$ cat src/rtl/keypad_digit_register.sv
// keypad_digit_register
// ---------------------
// Receiving end of the keypad encoder link. The asynchronous active-low
// key strobe (loadn) and its BCD digit are synchronised together, the
// strobe is debounced for both press and release, and each qualified press
// contributes at most one digit. Accepted digits shift right-to-left through
// a four-digit MM:SS entry register.
//
// Ports
//   clk           system clock, rising edge
//   resetn        asynchronous active-low reset
//   BCD_IN[3:0]   encoder digit, meaningful while loadn is low
//   loadn         encoder key-valid strobe, active low, asynchronous
//   enablen       entry enable, active low
//   clearn        synchronous active-low clear of the entry register
//   min_tens, min_ones, sec_tens, sec_ones [3:0]   entry digits
//   digit_count[2:0]  digits accepted since the last clear (0..4)
//   digit_strobe  one-cycle pulse when the digits update
//   full          digit_count == 4
//   nonzero       any entry digit is non-zero
module keypad_digit_register #(
  parameter int HOLD_CYCLES = 4,
  parameter int SYNC_STAGES = 2
) (
  input  logic       clk,
  input  logic       resetn,
  input  logic [3:0] BCD_IN,
  input  logic       loadn,
  input  logic       enablen,
  input  logic       clearn,
  output logic [3:0] min_tens,
  output logic [3:0] min_ones,
  output logic [3:0] sec_tens,
  output logic [3:0] sec_ones,
  output logic [2:0] digit_count,
  output logic       digit_strobe,
  output logic       full,
  output logic       nonzero
);

  localparam logic [7:0] HOLD_LIM = 8'(HOLD_CYCLES);

  typedef enum logic [2:0] {
    IDLE,
    PRESS_QUAL,
    ACCEPT,
    WAIT_RELEASE,
    REL_QUAL
  } state_t;

  // Synchroniser chains. prime_* tracks how far genuine samples have
  // propagated since reset, so the FSM can tell the reset value of the
  // loadn chain apart from a real "key up" observation.
  logic [SYNC_STAGES-1:0] loadn_sync_q, loadn_sync_d;
  logic [SYNC_STAGES-1:0] prime_q, prime_d;
  logic [3:0]             bcd_sync_q [SYNC_STAGES];
  logic [3:0]             bcd_sync_d [SYNC_STAGES];

  logic       loadn_s;
  logic [3:0] bcd_s;
  logic       primed;

  state_t     state_q, state_d;
  logic [7:0] hold_cnt_q, hold_cnt_d;
  logic [7:0] cnt_inc;
  logic       armed_q, armed_d;
  logic       accept;

  logic [3:0] min_tens_q, min_tens_d;
  logic [3:0] min_ones_q, min_ones_d;
  logic [3:0] sec_tens_q, sec_tens_d;
  logic [3:0] sec_ones_q, sec_ones_d;
  logic [2:0] digit_count_q, digit_count_d;
  logic       digit_strobe_q, digit_strobe_d;
  logic       full_q, full_d;
  logic       nonzero_q, nonzero_d;

  assign loadn_s = loadn_sync_q[SYNC_STAGES-1];
  assign bcd_s   = bcd_sync_q[SYNC_STAGES-1];
  assign primed  = prime_q[SYNC_STAGES-1];
  assign cnt_inc = hold_cnt_q + 8'd1;

  // loadn and BCD_IN move through identical chains so they stay aligned.
  always_comb begin
    loadn_sync_d  = {loadn_sync_q[SYNC_STAGES-2:0], loadn};
    prime_d       = {prime_q[SYNC_STAGES-2:0], 1'b1};
    bcd_sync_d[0] = BCD_IN;
    for (int i = 1; i < SYNC_STAGES; i++) begin
      bcd_sync_d[i] = bcd_sync_q[i-1];
    end
  end

  always_ff @(posedge clk or negedge resetn) begin
    if (!resetn) begin
      loadn_sync_q <= '1;
      prime_q      <= '0;
      for (int i = 0; i < SYNC_STAGES; i++) begin
        bcd_sync_q[i] <= 4'd0;
      end
    end else begin
      loadn_sync_q <= loadn_sync_d;
      prime_q      <= prime_d;
      for (int i = 0; i < SYNC_STAGES; i++) begin
        bcd_sync_q[i] <= bcd_sync_d[i];
      end
    end
  end

  // Debounce FSM: next state, hold counter and the accept decision.
  // armed_q is clear after reset until a qualified release has been seen,
  // so a key held through reset is not taken as a fresh press; until then
  // IDLE behaves like the release-tracking states.
  always_comb begin
    state_d    = state_q;
    hold_cnt_d = hold_cnt_q;
    armed_d    = armed_q;
    accept     = 1'b0;

    case (state_q)
      IDLE: begin
        hold_cnt_d = 8'd0;
        if (primed) begin
          if (!armed_q) begin
            if (!loadn_s) begin
              state_d = WAIT_RELEASE;
            end else if (HOLD_LIM <= 8'd1) begin
              armed_d = 1'b1;
            end else begin
              state_d    = REL_QUAL;
              hold_cnt_d = 8'd1;
            end
          end else if (!loadn_s) begin
            if (HOLD_LIM <= 8'd1) begin
              state_d = ACCEPT;
            end else begin
              state_d    = PRESS_QUAL;
              hold_cnt_d = 8'd1;
            end
          end
        end
      end

      PRESS_QUAL: begin
        if (loadn_s) begin
          state_d    = IDLE;
          hold_cnt_d = 8'd0;
        end else if (cnt_inc >= HOLD_LIM) begin
          state_d    = ACCEPT;
          hold_cnt_d = 8'd0;
        end else begin
          hold_cnt_d = cnt_inc;
        end
      end

      ACCEPT: begin
        accept     = !enablen && (bcd_s <= 4'd9) && (digit_count_q < 3'd4);
        state_d    = WAIT_RELEASE;
        hold_cnt_d = 8'd0;
      end

      WAIT_RELEASE: begin
        hold_cnt_d = 8'd0;
        if (loadn_s) begin
          if (HOLD_LIM <= 8'd1) begin
            state_d = IDLE;
            armed_d = 1'b1;
          end else begin
            state_d    = REL_QUAL;
            hold_cnt_d = 8'd1;
          end
        end
      end

      REL_QUAL: begin
        if (!loadn_s) begin
          state_d    = WAIT_RELEASE;
          hold_cnt_d = 8'd0;
        end else if (cnt_inc >= HOLD_LIM) begin
          state_d    = IDLE;
          hold_cnt_d = 8'd0;
          armed_d    = 1'b1;
        end else begin
          hold_cnt_d = cnt_inc;
        end
      end

      default: begin
        state_d    = IDLE;
        hold_cnt_d = 8'd0;
      end
    endcase

    // Clear overrides everything; a key still down must be released first.
    if (!clearn) begin
      accept     = 1'b0;
      hold_cnt_d = 8'd0;
      state_d    = loadn_s ? IDLE : WAIT_RELEASE;
    end
  end

  always_ff @(posedge clk or negedge resetn) begin
    if (!resetn) begin
      state_q    <= IDLE;
      hold_cnt_q <= 8'd0;
      armed_q    <= 1'b0;
    end else begin
      state_q    <= state_d;
      hold_cnt_q <= hold_cnt_d;
      armed_q    <= armed_d;
    end
  end

  // Entry register: shift left by one digit on accept. full and nonzero
  // are derived from the next-state values so they move with the digits.
  always_comb begin
    min_tens_d     = min_tens_q;
    min_ones_d     = min_ones_q;
    sec_tens_d     = sec_tens_q;
    sec_ones_d     = sec_ones_q;
    digit_count_d  = digit_count_q;
    digit_strobe_d = 1'b0;

    if (!clearn) begin
      min_tens_d    = 4'd0;
      min_ones_d    = 4'd0;
      sec_tens_d    = 4'd0;
      sec_ones_d    = 4'd0;
      digit_count_d = 3'd0;
    end else if (accept) begin
      min_tens_d     = min_ones_q;
      min_ones_d     = sec_tens_q;
      sec_tens_d     = sec_ones_q;
      sec_ones_d     = bcd_s;
      digit_count_d  = digit_count_q + 3'd1;
      digit_strobe_d = 1'b1;
    end

    full_d    = (digit_count_d == 3'd4);
    nonzero_d = |{min_tens_d, min_ones_d, sec_tens_d, sec_ones_d};
  end

  always_ff @(posedge clk or negedge resetn) begin
    if (!resetn) begin
      min_tens_q     <= 4'd0;
      min_ones_q     <= 4'd0;
      sec_tens_q     <= 4'd0;
      sec_ones_q     <= 4'd0;
      digit_count_q  <= 3'd0;
      digit_strobe_q <= 1'b0;
      full_q         <= 1'b0;
      nonzero_q      <= 1'b0;
    end else begin
      min_tens_q     <= min_tens_d;
      min_ones_q     <= min_ones_d;
      sec_tens_q     <= sec_tens_d;
      sec_ones_q     <= sec_ones_d;
      digit_count_q  <= digit_count_d;
      digit_strobe_q <= digit_strobe_d;
      full_q         <= full_d;
      nonzero_q      <= nonzero_d;
    end
  end

  assign min_tens     = min_tens_q;
  assign min_ones     = min_ones_q;
  assign sec_tens     = sec_tens_q;
  assign sec_ones     = sec_ones_q;
  assign digit_count  = digit_count_q;
  assign digit_strobe = digit_strobe_q;
  assign full         = full_q;
  assign nonzero      = nonzero_q;

endmodule

$ cat config.mk
export PLATFORM = ihp-sg13g2
export DESIGN_NAME = keypad_digit_register
export DESIGN_NICKNAME = d
export VERILOG_FILES = /design/src/rtl/keypad_digit_register.sv
export SDC_FILE = /design/constraint.sdc
export NUM_CORES = 1
export LEC_CHECK = 0
export BUFFER_PORTS_ARGS = -buffer_cell sg13g2_buf_2
export CAP_MARGIN = 20
export CORE_ASPECT_RATIO = 0.9
export CORE_MARGIN = 22
export CORE_UTILIZATION = 54
export DETAILED_ROUTE_END_ITERATION = 10
export PLACE_DENSITY = 0.77
export SYNTH_ARGS = -nofsm -noshare
export SYNTH_HDL_FRONTEND = slang
export SYNTH_SLANG_ARGS = --single-unit
$ cat constraint.sdc
create_clock -name clk -period 1.3 [get_ports clk]
set_clock_uncertainty 0.2 [all_clocks]
set_input_delay 0.13 -clock clk [delete_from_list [all_inputs] [get_ports clk]]
set_output_delay 0.13 -clock clk [all_outputs]
set_load 0.01 [all_outputs]
==> reports/metrics.cfg, run 1 <==
[logic_synthesis]
yosysSeqAreaShare_pct=61.3
ys_seq_elements=40
avgSynthCellArea_um2=19.5
synthesis.area_um2=3200
synthTopCellsByArea=dfrbpq_1 (61%), nand2_1 (8.4%), o21ai_1 (6.8%), buf_8 (4.4%), nand3b_1 (2.0%)
ys_warn_count=1
ys.flop_type=dfrbpq_1
synth_top_area_cell=dfrbpq_1
synth_most_common_cell=dfrbpq_1
synth_cells=164
synth_common_cells=dfrbpq_1 (40), nand2_1 (37), o21ai_1 (24), nor2_1 (7), buf_8 (6)
synth_top_area_share_pct=61.3
synth_cell_types=31
syn-num-nets=173

[min_path]
worstHoldPathType=input port to register
min_path_cells=3
hp-start=clearn
min_to=nonzero

[die]
io_pins=31
core_area_um2=5790
start_util_pct=55.2
rows=19
nWellTaps=0
fp.dieW_um=125
die_h_um=117
dieArea_um2=14600

[clocking]
cts_buffers=9
cts_root_buffer=buf_4
clock_sinks=40
cts.clk_slew.worst_paths_ns=0.04
cts_tree=built
htree_levels=3
cts_buffer_depth=2
clk_latency_ns=0.22

[sta]
hold_ws_ns=0.0292
hold_viol=0
drv_fanout=0
tns_ns=0
tightestPinTransition_ns=0.197
slew_headroom_pct=92.1
setup_violations=0
fin_ws_ns=0.0322
fmax_mhz=789
final.period_utilization_pct=97.5
maxSlewViolCount=0
fin_crit_ns=1.27

[grt]
grt.overflow.total=0
grt_pass1_vias=1372
grtUsagemetal2_pct=14.1
grt-busiest-layer=Metal2
grt_antenna_before_repair=0
grtUsagemetal3_pct=8.36
grt_pass1_wl_um=8710
use_metal4_pct=0
grt_max_degree=9
grt_usage_pct=5.45

[pwr]
power_leakage_nw=147
seq_power_share_pct=69.7
switchingPower_w=0.000397
p_int_w=0.00209
p_comb_share_pct=9.7
peakVddDrop_v=0.00596
p_per_area_nw_per_um2=643
p_clk_share_pct=20.7
swShare_pct=15.9

[setup_path]
start_kind=register
r2r_end=digit_count[1]
cp.required_ns=1.21
worst_r2r_path_depth=6
slowest_stage=and4_2
critical_path.cell_chain=nor2_1, and4_2, buf_1, nand2_2, xnor2_1, and2_1
cp_slowest_stage_delay_ns=0.25
setup.worst_path.class=register to register
crit_path_max_fanout=7
ff2ff_setup_slack_ns=0.03
end_kind=register
cp.arrival_ns=1.17
reg2reg_from=digit_count[2]

[detailed_routing]
wire_per_inst_um=24.2
firstDrtPassIters=4
drc=0
drtIter0Drc=81
viasPerCell=5.91
wl_um=5650
dr_total_vias=1376
drtAntennaViolNets=0

[layout]
nNetsFinal=244
fillers=276
seqCellArea_um2=1960
drive_above_1_share_pct=22.7
syn_to_final_growth_pct=21.1
fin_cells=233
multiInputGateArea_um2=1050
antennaDiodeCount=0

[placed_design]
dp.cells=207
gp_congestion=0.510
pre_cts_slack_ns=0.0409
port_buffers=30
place_hpwl_um=4050

[run]
drv_cap=0

[status]
status=completed

-- layout make-up --
| class | count | area share [%] |
|---|---|---|
| clock buffer | 9 | 3.37 |
| inverter | 2 | 0.281 |
| multi-input combinational | 111 | 27.0 |
| sequential | 40 | 50.6 |
| tie | 1 | 0.187 |
| timing repair buffer | 70 | 18.5 |
-- per-layer routing --
metal   share of wire, %  vias up  wire (µm)
Metal5                 0        -          0
Metal2                55      619       3110
Metal1                 -      720          -
Metal3                42       37       2370
Metal4               3.0        0        170
-- worst max-delay path: cells and delay by family (launching register included) --
kind / cells / cell delay [ns]
buffers and inverters: 1 / 0.13
xor gates and xnor gates: 1 / 0.08
DFF: 1 / 0.19
and+or+nand+nor: 4 / 0.55
-- state kept, by name, summed over array words and instances (netlist names) --
signal        flops
min_ones          4
state_q           3
digit_count       3
full              1
min_tens          4
loadn_sync_q      2
armed_q           1
nonzero           1
sec_ones          4
bcd_sync_d        4
digit_strobe      1
prime_q           2
bcd_s             4
sec_tens          4
hold_cnt_q        2
-- through the flow --
stage          utilization [%]  instance area [µm²]  total power, W
2_1_floorplan                -                 3200         0.00191
3_3_place_gp              60.1                 3480         0.00195
3_5_place_dp              60.1                 3480         0.00196
4_1_cts                   66.3                 3840         0.00249
5_1_grt                   66.9                 3870         0.00257
6_report                  66.9                 3870         0.00249
-- worst max-delay path by stage --
stage | start | endpoint | slack [ns] | cells after the start
after CTS | digit_count[2] | digit_count[1] | 0.04 | 6
after floorplan | state_q[1] | digit_count[1] | 0.14 | 7
after global placement | clearn | digit_count[1] | 0.09 | 7
after global routing | digit_count[2] | digit_count[1] | -0.03 | 6
final | digit_count[2] | digit_count[1] | 0.03 | 6
after detailed placement | clearn | digit_count[1] | 0.04 | 7
-- cell usage in the layout, fill, tap and decap left out, types with 2 or more instances in the layout --
cell           netlist  layout
xnor2_1              2       2
nand3b_1             5       5
nand2_1             37      37
mux2_1               2       2
dlygate4sd3_1        0      14
a21o_1               2       2
o21ai_1             24      24
dfrbpq_1            40      40
buf_1                2      19
nand4_1              3       3
inv_1                2       2
nand2b_1             4       3
and2_1               4       4
nor4_1               4       4
nand3_1              3       3
buf_4                0       9
nor2b_2              2       2
or2_1                2       2
buf_2                1      36
nor2_1               7       7
-- power groups by stage --
stage	Combinational (W)	Sequential, W	Clock [W]
6_report	0.000241	0.00174	0.000515
4_1_cts	0.000231	0.00173	0.000528
2_1_floorplan	0.000152	0.00175	0
3_5_place_dp	0.000204	0.00175	0
5_1_grt	0.000263	0.00174	0.000569
3_3_place_gp	0.000196	0.00175	0
-- what timing repair did --
item                                    in CTS  in global routing
setup buffers                                0                  3
endpoints found under the hold margin       17                  0
resized for setup                            0                  5
endpoints found under the setup margin       0                  8
hold buffers                                14                  0
-- logic make-up after synthesis --
family	after synthesis	share of synthesized area (%)
AO/OA/AOI/OAI	29	8.68
AND/OR/NAND/NOR	76	20.7
multiplexers	3	1.76
other	1	0.227
flip-flops	40	61.3
buffers and inverters	12	5.96
XOR/XNOR	3	1.36
Power figures use the tool's default switching activity.
==> run 2: changes to the inputs <==
Clock period 1.3 ns to 1.4 ns, I/O delays scaled along.
==> run 2 against run 1 <==
  * Critical path depth unchanged
  * Clock-buffer cell count unchanged
  * Global-route usage down 0.16 points
  * Sequential power down 7%
  * First-iteration DRC count down 33%
  * Total power down 8.2%
  * Core utilization down 1.1 points
  * Final area down 1.6%
  * Largest cell class unchanged
==> reports/metrics.cfg, run 2 (same netlist as run 1, synthesis figures left out) <==
[layout]
final_common_cell=dfrbpq_1
syn_to_final_growth_pct=19.1
most-common-layout-cells=dfrbpq_1 (40), nand2_1 (37), buf_2 (33), o21ai_1 (24), buf_1 (17)
multiInputGateArea_um2=1040
fillers=282
nNetsFinal=238
seqCellArea_um2=1960
drive_above_1_share_pct=21.6
fin_cells=227
antennaDiodeCount=0

[clocking]
htree_levels=3
clock_sinks=40
cts_root_buffer=buf_4
cts_tree=built
cts.clk_slew.worst_paths_ns=0.04
cts_setup_buffers=0
cts_buffers=9
clk_latency_ns=0.22
cts_buffer_depth=2

[sta]
drv_fanout=0
hold_ws_ns=0.0278
setup_violations=0
tightestPinTransition_ns=0.228
rsz0062_at_grt=false
hold_viol=0
fin_crit_ns=1.32
final.period_utilization_pct=94.5
fmax_mhz=756
slew_headroom_pct=90.9
maxSlewViolCount=0
tns_ns=0

[die]
core_area_um2=5790
nWellTaps=0
start_util_pct=55.2
fp.dieW_um=125
dieArea_um2=14600
die_h_um=117
rows=19
io_pins=31

[detailed_routing]
drtAntennaViolNets=0
wire_per_inst_um=23.9
viasPerCell=5.87
wl_um=5420
firstDrtPassIters=4
dr_total_vias=1333
drtIter0Drc=54
drc=0

[setup_path]
crit_path_max_fanout=8
end_kind=register
cp.arrival_ns=1.22
setup.worst_path.class=register to register
cp.required_ns=1.29
crit_family=simple AND/OR/NAND/NOR gates
start_kind=register
critical_path.cell_chain=nor2b_2, and4_2, buf_8, buf_2, nand2_1, o21ai_1
slowest_stage=and4_2
cp_num_buf_inv=2
cp_slowest_stage_delay_ns=0.25

[grt]
grt_usage_pct=5.29
grt_max_degree=9
grt.overflow.total=0
grt_antenna_before_repair=0
grt_pass1_wl_um=8580
grt_pass1_vias=1381

[pwr]
p_per_area_nw_per_um2=600
peakVddDrop_v=0.00399
power_leakage_nw=149

[placed_design]
gp_congestion=0.512
place_hpwl_um=4100
port_buffers=30
dp.cells=205

[run]
drv_cap=0

[min_path]
worstHoldPathType=input port to register

[status]
status=completed

[run 2: worst paths after layout]
kind	startpoint	end	slack (ns)	cells after the start
worst max-delay path	state_q[1]	sec_ones[1]	0.08	6
worst min register to register	bcd_s[3]	sec_ones[3]	0.10	2
worst max register to register	state_q[1]	sec_ones[1]	0.08	6
max in group asynchronous	resetn	bcd_sync_d[1]	0.39	3
min in group asynchronous	resetn	nonzero	0.31	2
worst min-delay path	clearn	hold_cnt_q[0]	0.03	3
[run 2: tightest hold or removal path, cell delays in order]
cell and delay [ns]:
buf_2 0.07, nor2b_2 0.10, a21o_1 0.11
[run 2: where the power goes]
group | internal, W | total [W] | switching, W
Combinational | 0.000109 | 0.000202 | 0.0000934
Sequential | 0.00159 | 0.00162 | 0.0000294
Clock | 0.000235 | 0.000464 | 0.000229
Total | 0.00193 | 0.00229 | 0.000352
[run 2: through the flow]
step           power, W  util [%]  setup slack (ns)  instance area [µm²]
3_3_place_gp    0.00181      59.8             0.153                 3460
4_1_cts         0.00230      65.7            0.0573                 3810
2_1_floorplan   0.00177         -             0.241                 3200
3_5_place_dp    0.00181      59.8            0.0867                 3460
6_report        0.00229      65.8            0.0770                 3810
5_1_grt         0.00236      65.8            0.0194                 3810
[run 2: routing by layer]
| layer | up-vias | track usage [%] | wire (µm) |
|---|---|---|---|
| Metal1 | 712 | - | - |
| Metal2 | 586 | 13.6 | 2940 |
| Metal3 | 35 | 8.19 | 2320 |
| Metal4 | 0 | 0 | 158 |
| Metal5 | - | 0 | 0 |
[run 2: cell type report]
cell class | count | area share (%)
flip-flops and latches | 40 | 51.5
inverters | 2 | 0.286
repair buffers | 64 | 17.3
multi-input cells | 111 | 27.3
tie cells | 1 | 0.191
clock buffers | 9 | 3.43
[run 2: timing repair]
item / in CTS / in global routing
gates resized for setup: 0 / 1
setup endpoints to repair: 0 / 3
hold endpoints to repair: 18 / 0
hold buffers: 13 / 0
==> run 3: changes to the inputs <==
Settings changed: CORE_UTILIZATION 54 to 56, CTS_BUF_LIST set to sg13g2_buf_8, PLACE_DENSITY 0.77 to 0.8.
==> run 3 against run 2 <==
  * The run now ends with negative hold slack unresolved
  * Sequential share of layout area down 0.39 points
  * Clock-buffer cell count is the same
  * Total power up 12%
  * Global-route usage rose by 0.30 points
  * Worst setup slack better by 0.059 ns
  * First-iteration DRC count decreased by 1.9%
  * Critical path depth unchanged
  * Via count rose by 2.3%
  * Hold slack lost 0.033 ns
  * Largest cell class unchanged
==> reports/metrics.cfg, run 3 (same netlist as run 1, synthesis figures left out) <==
[die]
nWellTaps=0
fp.dieW_um=124
start_util_pct=59.3
die_h_um=116
io_pins=31
rows=18
dieArea_um2=14300
core_area_um2=5390

[placed_design]
gp_congestion=0.507
port_buffers=30
place_hpwl_um=4090

[detailed_routing]
wire_per_inst_um=24.5
drtAntennaViolNets=0
firstDrtPassIters=4
drtIter0Drc=53
drc=0
viasPerCell=6.06
wl_um=5510
dr_total_vias=1364

[grt]
grt_antenna_before_repair=0
grt_pass1_vias=1377
grt_usage_pct=5.59
grt_max_degree=9
grt_pass1_wl_um=8810
grt.overflow.total=0

[clocking]
cts_root_buffer=buf_8
cts_buffers=9
clock_sinks=40
htree_levels=3
cts.clk_slew.worst_paths_ns=0.03
cts_setup_buffers=0
clk_latency_ns=0.17
cts_tree=built
cts_resized=0
cts_buffer_depth=2

[status]
status=complete, but fails checks
violations=negative hold slack

[pwr]
power_leakage_nw=123
p_per_area_nw_per_um2=670
peakVddDrop_v=0.00893

[setup_path]
cp_num_buf_inv=1
cp.arrival_ns=1.12
start_kind=register
setup.worst_path.class=register to register
end_kind=register
crit_family=simple AND/OR/NAND/NOR gates
cp.required_ns=1.25
critical_path.cell_chain=buf_1, or2_2, nor2_1, a22oi_1, a221oi_1, mux2_1
cp_slowest_stage_delay_ns=0.18
crit_path_max_fanout=8
slowest_stage=or2_2

[run]
drv_cap=0

[layout]
most-common-layout-cells=dfrbpq_1 (40), nand2_1 (37), buf_2 (32), o21ai_1 (24), buf_1 (19)
antennaDiodeCount=0
final_common_cell=dfrbpq_1
drive_above_1_share_pct=20.4
syn_to_final_growth_pct=20.0
nNetsFinal=236

[sta]
tns_ns=0
maxSlewViolCount=0
slew_headroom_pct=91.3
rsz0062_at_grt=false
fin_crit_ns=1.26
drv_fanout=0
hold_viol=1
tightestPinTransition_ns=0.217
setup_violations=0
final.period_utilization_pct=90.3
fmax_mhz=791
hold_ws_ns=-0.00496

[min_path]
worstHoldPathType=input port to async pin

-- run 3: cell types whose count changed in the layout (fill, tap and decap cells not counted), sizes merged --
| cell | change |
|---|---|
| dlygate4sd3 | -2 |
-- run 3: what timing repair did --
item | 4_1_cts | 5_1_grt
setup endpoints to repair | 0 | 0
endpoints found under the hold margin | 14 | 0
hold buffers | 11 | 0
-- run 3: metal layers --
layer | vias to the layer above | GRT usage [%] | wire [µm]
Metal1 | 705 | - | -
Metal2 | 626 | 14.5 | 3050
Metal3 | 33 | 8.54 | 2320
Metal4 | 0 | 0 | 136
Metal5 | - | 0 | 0
-- run 3: cell type report --
| cell class | count | area (µm²) |
|---|---|---|
| Timing Repair Buffer | 62 | 608 |
| Multi-Input combinational cell | 111 | 1040 |
| Inverter | 2 | 10.9 |
| Clock buffer | 9 | 212 |
| Sequential cell | 40 | 1960 |
| Tie cell | 1 | 7.26 |
| Fill cell | 245 | 1550 |
-- run 3: final timing paths --
path | startpoint | end | slack (ns) | cells after the start
max | state_q[1] | state_q[1] | 0.14 | 6
min | resetn | min_tens[2] | -0.005 | 1
max reg2reg | state_q[1] | state_q[1] | 0.14 | 6
min reg2reg | bcd_sync_d[1] | bcd_s[1] | -0.005 | 0
max in group asynchronous | resetn | min_tens[3] | 0.71 | 2
min in group clk | bcd_sync_d[1] | bcd_s[1] | 0 | 0
-- run 3: stage by stage --
step	instance area, µm²	power [W]	util, %	cells	setup slack (ns)
after floorplan	3200	0.00177	-	164	0.241
after global placement	3450	0.00180	63.9	205	0.157
after detailed placement	3450	0.00181	63.9	205	0.110
after CTS	3840	0.00258	71.2	225	0.144
after global routing	3840	0.00265	71.2	225	0.0199
final	3840	0.00257	71.2	225	0.136
-- run 3: report_power, final --
group | switching, W | internal (W) | total (W)
Combinational | 0.000101 | 0.000104 | 0.000206
Sequential | 0.0000207 | 0.00159 | 0.00162
Clock | 0.000279 | 0.000471 | 0.000750
Total | 0.000401 | 0.00217 | 0.00257
